File: src/rtl/seg_pkg.sv
// Shared constants and state encoding for the seven-segment display arbiter.
package seg_pkg;

    localparam int NUM_W = 16;
    localparam int DIGITS = 4;
    localparam logic [NUM_W-1:0] DEFAULT_NUM = 16'h0000;

    typedef enum logic [1:0] {
        IDLE = 2'd0,
        ARB  = 2'd1,
        HOLD = 2'd2
    } state_t;

endpackage

File: src/rtl/rr_picker.sv
// Round-robin first-set search: returns the first asserted request at or
// after the start index, wrapping modulo N_REQ.
module rr_picker #(
    parameter int N_REQ = 3,
    parameter int IDX_W = 2
) (
    input  logic [N_REQ-1:0] req,
    input  logic [IDX_W-1:0] start,
    output logic [IDX_W-1:0] pick,
    output logic             found
);

    int idx;

    // Scan offsets from farthest to nearest so the nearest asserted request wins.
    always_comb begin
        // NOTE: every output gets a default before the loop, otherwise a
        // path with no assignment would infer a latch.
        pick  = '0;
        found = 1'b0;
        idx   = 0;
        for (int i = N_REQ - 1; i >= 0; i--) begin
            idx = (int'(start) + i) % N_REQ;
            if (req[idx]) begin
                pick  = IDX_W'(idx);
                found = 1'b1;
            end
        end
    end

endmodule

File: src/rtl/seg_display_arbiter.sv
// Grants the shared 4-digit display to one requester at a time in
// round-robin order, holding each owner for a minimum number of cycles.
module seg_display_arbiter
    import seg_pkg::NUM_W, seg_pkg::state_t, seg_pkg::IDLE, seg_pkg::ARB, seg_pkg::HOLD;
#(
    parameter int               N_REQ       = 3,
    parameter int               HOLD_CYCLES = 50_000_000,
    parameter logic [NUM_W-1:0] DEFAULT_NUM = seg_pkg::DEFAULT_NUM
) (
    input  logic                   clk,
    input  logic                   rst,
    input  logic [N_REQ-1:0]       req,
    input  logic [NUM_W*N_REQ-1:0] req_num,
    output logic [N_REQ-1:0]       grant,
    output logic [NUM_W-1:0]       num,
    output logic                   blank,
    output logic                   busy
);

    localparam int IDX_W = (N_REQ > 1) ? $clog2(N_REQ) : 1;
    localparam int CNT_W = (HOLD_CYCLES > 1) ? $clog2(HOLD_CYCLES) : 1;
    localparam logic [CNT_W-1:0] HOLD_LAST = CNT_W'(HOLD_CYCLES - 1);
    localparam logic [IDX_W-1:0] LAST_IDX  = IDX_W'(N_REQ - 1);

    state_t           state;
    logic [CNT_W-1:0] cnt;
    logic [IDX_W-1:0] owner;
    logic [IDX_W-1:0] last_owner;
    logic [IDX_W-1:0] start;
    logic [IDX_W-1:0] pick;
    logic             found;
    logic [N_REQ-1:0] owner_mask;
    logic             owner_req;
    logic             others_req;
    logic             expired;
    logic [NUM_W-1:0] owner_num;
    logic [NUM_W-1:0] pick_num;

    // Search start, owner status and the selected value slices.
    always_comb begin
        start      = (last_owner == LAST_IDX) ? '0 : last_owner + IDX_W'(1);
        owner_mask = N_REQ'(1) << owner;
        owner_req  = |(req & owner_mask);
        others_req = |(req & ~owner_mask);
        expired    = (cnt == HOLD_LAST);
        owner_num  = req_num[NUM_W*int'(owner) +: NUM_W];
        pick_num   = req_num[NUM_W*int'(pick) +: NUM_W];
    end

    rr_picker #(
        .N_REQ (N_REQ),
        .IDX_W (IDX_W)
    ) u_picker (
        .req   (req),
        .start (start),
        .pick  (pick),
        .found (found)
    );

    // Arbitration FSM with hold counter and registered display outputs.
    always_ff @(posedge clk or posedge rst) begin
        if (rst) begin
            state      <= IDLE;
            grant      <= '0;
            num        <= DEFAULT_NUM;
            blank      <= 1'b1;
            busy       <= 1'b0;
            cnt        <= '0;
            owner      <= '0;
            last_owner <= LAST_IDX;
        end else begin
            // NOTE: non-blocking assignments so every register samples the
            // pre-edge values regardless of statement order.
            case (state)
                IDLE: begin
                    num <= DEFAULT_NUM;
                    if (|req) begin
                        state <= ARB;
                        busy  <= 1'b1;
                    end
                end
                ARB: begin
                    if (found) begin
                        state      <= HOLD;
                        grant      <= N_REQ'(1) << pick;
                        owner      <= pick;
                        last_owner <= pick;
                        num        <= pick_num;
                        cnt        <= '0;
                        blank      <= 1'b0;
                    end else begin
                        state <= IDLE;
                        grant <= '0;
                        num   <= DEFAULT_NUM;
                        blank <= 1'b1;
                        busy  <= 1'b0;
                    end
                end
                HOLD: begin
                    if (!owner_req || (expired && others_req)) begin
                        state <= ARB;
                        grant <= '0;
                    end else begin
                        num <= owner_num;
                        if (!expired) begin
                            cnt <= cnt + CNT_W'(1);
                        end
                    end
                end
                default: begin
                    state <= IDLE;
                    grant <= '0;
                    num   <= DEFAULT_NUM;
                    blank <= 1'b1;
                    busy  <= 1'b0;
                end
            endcase
        end
    end

endmodule
File: config.mk
export PLATFORM = asap7
export DESIGN_NAME = seg_display_arbiter
export DESIGN_NICKNAME = d
export VERILOG_FILES = /design/src/rtl/seg_pkg.sv /design/src/rtl/rr_picker.sv /design/src/rtl/seg_display_arbiter.sv
export SDC_FILE = /design/constraint.sdc
export NUM_CORES = 1
export LEC_CHECK = 0
export ABC_AREA = 1
export BUFFER_PORTS_ARGS = -buffer_cell BUFx2_ASAP7_75t_R
export CAP_MARGIN = 20
export CORE_UTILIZATION = 54
export CORNER = BC
export DETAILED_ROUTE_END_ITERATION = 7
export PLACE_DENSITY = 0.86
export SLEW_MARGIN = 20
export SYNTH_ARGS = -nofsm -noshare
export SYNTH_HDL_FRONTEND = slang
export SYNTH_SLANG_ARGS = --single-unit
File: constraint.sdc
# times in ps, capacitances in fF
create_clock -name clk -period 260 [get_ports clk]
set_input_delay 39 -clock clk [delete_from_list [all_inputs] [get_ports clk]]
set_output_delay 39 -clock clk [all_outputs]
set_load 10 [all_outputs]
==> impl_metrics.ini, run 1 <==
[logic_synthesis]
yosysMostFrequentCell = INVx1
syn_area_um2 = 72.5
synth_cell_type_count = 29
yosysWarningCount = 1
synth-xor-area-share = 0.0221
synth_top_area_cell = DFFASRHQNx1
synth_comb_area_leader = simple AND/OR/NAND/NOR gates
synth_top_cell_area_share = 0.272
synth_seq_cells = 52
synth_simple_gate_area_frac = 0.376
synth_area_per_cell_um2 = 0.122
synth_compound_area_frac = 0.241
synth_ff_type = DFFASRHQNx1
synth_top_cells_by_count = INVx1 (83), NOR2x1 (73), NAND2x1 (72), OAI21x1 (53), DFFASRHQNx1 (52)
yosys-top-cells-area = DFFASRHQNx1 (27%), NAND2x2 (9.3%), NOR2x1 (8.8%)
async_flop_share = 1.00
synthAdderAreaFrac = 0
synthCells = 595
ys_seq_area_frac = 0.272

[sta]
tns_ps = 0
final_max_slew_viol_count = 0
finalSetupViolCount = 0
period_share = 0.971
fmax_mhz = 3960
layout_min_cycle_time_ps = 253
skew_ps = 3.72
tightestPinTransition_ps = 139
slew_headroom = 0.567
rsz0062_at_grt = false
hold_violations = 0

[detailed_routing]
avgRoutedWirePerCell_um = 1.76
drc = 0
wl_um = 1420
vias = 5405
firstDrtPassIters = 2
first_iter_violations = 75
via_per_inst = 6.67
drtAntennaViolNets = 0

[finish]
drive_gt1_frac = 0.310
regArea_um2 = 19.7
multi_input_area_um2 = 46.4
fillers = 690
nNetsFinal = 778
diodes = 0
synthToLayoutAreaGrowth_pct = 15.0

[clocking]
clock_sinks = 52
post_cts_resize_count = 0
ctsHoldBuffers = 0
clkSlewWorstSetupHoldPaths_ps = 23
cts_tree = built
cts_setup_buffers = 0
cts_htree_levels = 2
insertion_delay_ps = 45
clock_tree.buffer_depth = 2
root_buffer = BUFx4
numCtsBuffers = 5

[setup_path]
endpoint = cnt[14]
path_cells = NOR2x2 -> INVx3 -> NOR2x1 -> NAND2x1 -> NOR2x1 -> INVx1 -> AND3x1 -> NAND2x2 -> NAND2x2
slowest_stage = DFFASRHQNx1
setup.worst_path.start = cnt[0]
critPathKind = flip-flop to flip-flop
cp_data_arrival_time_ps = 284
reg2reg_depth = 9
r2r_end = cnt[14]
worstSetupEndpointType = flip-flop
crit_required_ps = 292
slowest_delay_ps = 59
rrSetupSlack_ps = 7
r2r_start = cnt[0]
cp_max_fo = 6
startpoint_type = flip-flop

[global_route]
gr-total-overflow = 0
grt_pass1_wl_um = 2370
grt_pass1_vias = 5329
grt_max_degree = 41
grtUsageTotal = 0.0990

[floorplanning]
ioPinCount = 74
die_w_um = 13.6
initial_core_util = 0.553
rows = 42
die-area_um2 = 185
die_y_um = 13.6
core_region_area_um2 = 131

[power_and_ir_drop]
power.total_uw = 1780
p_per_area_nw_per_um2 = 21300
p_leak_uw = 0.0449
vdd_drop_max_mv = 8.81

[place]
gp_congestion = 0.568
place_hpwl_um = 1130
port_buffers = 73

[hold_path]
holdPathStages = 3
hold_class = primary input to flip-flop

[job]
cap_violations = 0

[status]
outcome = finished clean
==> metal layers <==
layer / routed length [um] / GRT usage / vias up
M5: 62 / 0.0342 / 0
M1: - / - / 2100
M2: 452 / 0.208 / 2897
M4: 161 / 0.0246 / 48
M3: 745 / 0.214 / 360
M6: 0 / 0 / 0
M7: 0 / 0 / -
==> stage by stage <==
step | setup WS (ps) | area [um^2] | instances | hold WS (ps) | util
2_1_floorplan | 7.47 | 74.7 | 646 | 36.9 | -
3_3_place_gp | 18.2 | 82.5 | 802 | 38.2 | 0.630
3_5_place_dp | 13.2 | 82.5 | 802 | 38.0 | 0.630
4_1_cts | 9.65 | 83.4 | 810 | 6.94 | 0.636
5_1_grt | 2.49 | 83.4 | 810 | 7.17 | 0.636
6_report | 7.44 | 83.4 | 810 | 8.13 | 0.636
==> worst min path at each step <==
stage                      startpoint  endpoint  slack (ps)
after floorplan              grant[1]  grant[1]          37
after global placement       grant[0]  grant[0]          38
after detailed placement     grant[1]  grant[1]          38
after CTS                 req_num[41]    num[9]           7
after global routing      req_num[34]    num[2]           7
final                     req_num[41]    num[9]           8
==> cell usage in the layout (no fill, tap or decap), drive strengths merged <==
master	n
AND2	15
OAI21	53
TIEHI	52
OR3	3
NOR2	81
OA21	32
OAI22	1
BUF	104
AND3	24
DFFASRHQN	52
NOR3	5
OR4	1
AOI22	5
OR2	1
AOI21	24
AO22	16
AO21	26
INV	91
NAND3	12
NAND2	118
XOR2	10
==> critical path: cells and delay by family, from the launching register on <==
family                 cells  cell delay, ps
AND/OR/NAND/NOR            7             147
buffers and inverters      2              29
flip-flops                 1              59
==> cell type report <==
type                       instances  area share
tap                               84      0.0294
inverter                          90      0.0490
clock inverter                     1    0.000874
tie                               52      0.0273
multi-input combinational        427       0.556
clock buffer                       7     0.00979
sequential                        52       0.236
timing repair buffer              97      0.0911
==> state kept, by name, indices dropped and copies added (netlist names) <==
register    cells
grant           3
cnt            26
busy            1
state           2
num            16
owner           2
last_owner      1
blank           1
==> power by group <==
| part | total [uW] | internal (uW) | switching [uW] |
|---|---|---|---|
| clock | 179 | 79.4 | 99.7 |
| sequential | 346 | 301 | 44.9 |
| combinational | 1250 | 399 | 852 |
| total | 1780 | 780 | 997 |
==> cell families (layout without fill, tap and decap cells) <==
kind of cell | count (synthesis) | count (layout)
other cells | 1 | 52
flops | 52 | 52
xor+xnor | 10 | 10
simple gates | 260 | 260
compound gates | 157 | 157
buf+inv | 115 | 195
(Power assumes the default switching activity.)
==> run 2: changes to the inputs <==
--- a/config.mk
+++ b/config.mk
@@ -12,6 +12,7 @@
 export CORNER = BC
 export DETAILED_ROUTE_END_ITERATION = 7
 export PLACE_DENSITY = 0.86
+export REMOVE_ABC_BUFFERS = 1
 export SLEW_MARGIN = 20
 export SYNTH_ARGS = -nofsm -noshare
 export SYNTH_HDL_FRONTEND = slang
==> impl_metrics.ini, run 2 (synthesized netlist as in run 1, its figures left out) <==
[floorplanning]
die_y_um = 13.6
die_w_um = 13.6
core_region_area_um2 = 131
initial_core_util = 0.553
rows = 42
die-area_um2 = 185
ioPinCount = 74

[detailed_routing]
firstDrtPassIters = 3
vias = 5334
avgRoutedWirePerCell_um = 1.79
drc = 0
via_per_inst = 6.59
dr_wl_m4_um = 133
top_layer_used = M5
wl_um = 1450
m2_length_um = 503
drtAntennaViolNets = 0
wl_m3_um = 782
first_iter_violations = 83

[sta]
rsz0062_at_grt = false
fmax_mhz = 4000
layout_min_cycle_time_ps = 250
hold_violations = 0
tightestPinTransition_ps = 136
timing.hold.ws_ps = 5.24
finalSetupViolCount = 0
slew_headroom = 0.574
skew_ps = 4.21
final_max_slew_viol_count = 0
tns_ps = 0
period_share = 0.963

[clocking]
cts_tree = built
ctsHoldBuffers = 0
cts_htree_levels = 2
cts_setup_buffers = 0
clock_tree.buffer_depth = 2
post_cts_resize_count = 0
clkSlewWorstSetupHoldPaths_ps = 26
clock_sinks = 52
numCtsBuffers = 5
root_buffer = BUFx4
insertion_delay_ps = 47

[power_and_ir_drop]
switchingPower_uw = 1020
p_leak_uw = 0.0450
comb_power_share = 0.706
power_frac_clock = 0.100
power.internal_uw = 757
power_frac_seq = 0.195
vdd_drop_max_mv = 9.50
p_sw_frac = 0.573
p_per_area_nw_per_um2 = 21200

[global_route]
grt_pass1_vias = 5283
grt_pass1_wl_um = 2430
grt_max_degree = 34
gr-total-overflow = 0
grtUsageTotal = 0.102

[finish]
largestRegisters = cnt: 26 flops, num: 16 flops, grant: 3 flops
layout_commonest_cell = INVx1
synthToLayoutAreaGrowth_pct = 15.3
fin_util = 0.638
top_register = cnt
multi_input_area_um2 = 46.4
diodes = 0
fillers = 723
nNetsFinal = 777
drive_gt1_frac = 0.309
final_cell_mix = INVx1 (83), NOR2x1 (73), BUFx2 (73), NAND2x1 (72), OAI21x1 (53)
largest_reg_flops = 26
regArea_um2 = 19.7
fin_cells = 809

[setup_path]
startpoint_type = flip-flop
crit_required_ps = 293
critPathKind = flip-flop to flip-flop
cp_data_arrival_time_ps = 283
cp_max_fo = 6
worstSetupEndpointType = flip-flop

[place]
place_hpwl_um = 1150
dp.cells = 801
port_buffers = 73
gp_congestion = 0.561

[job]
cap_violations = 0

[status]
outcome = finished clean

[hold_path]
hold_class = primary input to flip-flop
==> run 2: cell count changes in the layout (fill, tap and decap cells not counted) <==
cell / previous run / this run
BUFx12: 1 / 0
BUFx2: 74 / 73
BUFx3: 21 / 18
BUFx6f: 3 / 5
CKINVDCx6p67: 0 / 1
INVx3: 2 / 1
INVx4: 1 / 2
INVx5: 0 / 1
==> run 2: area by class of cell <==
class                   instances  area share
well taps                      84      0.0293
tie cells                      52      0.0272
clock buffers                   5     0.00611
repair buffers                 96      0.0912
multi-input cells             427       0.555
clock inverters                 3     0.00645
inverters                      90      0.0488
flip-flops and latches         52       0.236
==> run 2: layer usage <==
layer | vias up | track usage
M7 | - | 0
M5 | 0 | 0.0200
M6 | 0 | 0
M4 | 31 | 0.0308
M3 | 272 | 0.226
M2 | 2933 | 0.215
M1 | 2098 | -
==> run 2: power groups by stage <==
stage	logic [uW]	registers [uW]	clock network (uW)
finish	1250	345	177
global route	1300	349	185
CTS	1250	345	177
detailed placement	1250	353	0
global placement	1230	351	0
floorplan	1000	357	0
==> run 2: path summary, 6_finish.rpt <==
| check | slack [ps] | start | cells past startpoint | endpoint |
|---|---|---|---|---|
| max | 10 | cnt[2] | 9 | cnt[14] |
| min | 5 | req_num[43] | 3 | num[11] |
| max reg2reg | 10 | cnt[2] | 9 | cnt[14] |
| min reg2reg | 39 | grant[2] | 1 | grant[2] |
| max in group asynchronous | 176 | rst | 3 | cnt[3] |
| min in group asynchronous | 21 | rst | 2 | cnt[13] |
==> run 2: stage by stage <==
stage / cell area (um^2) / setup slack, ps / power (uW)
after floorplan: 72.4 / -275 / 1360
after global placement: 82.5 / 25.6 / 1580
after detailed placement: 82.5 / 16.0 / 1600
after CTS: 83.6 / 11.5 / 1770
after global routing: 83.6 / 0.116 / 1830
final: 83.6 / 9.74 / 1770
==> run 2: critical path, stage by stage, from the launching register on <==
cell and delay (ps):
DFFASRHQNx1 58, NOR2x2 18, NAND2x2 19, NOR2x1 28, NAND2x1 28, NOR2x1 23, INVx1 16, AND3x1 26
NAND2x2 9, NAND2x2 10
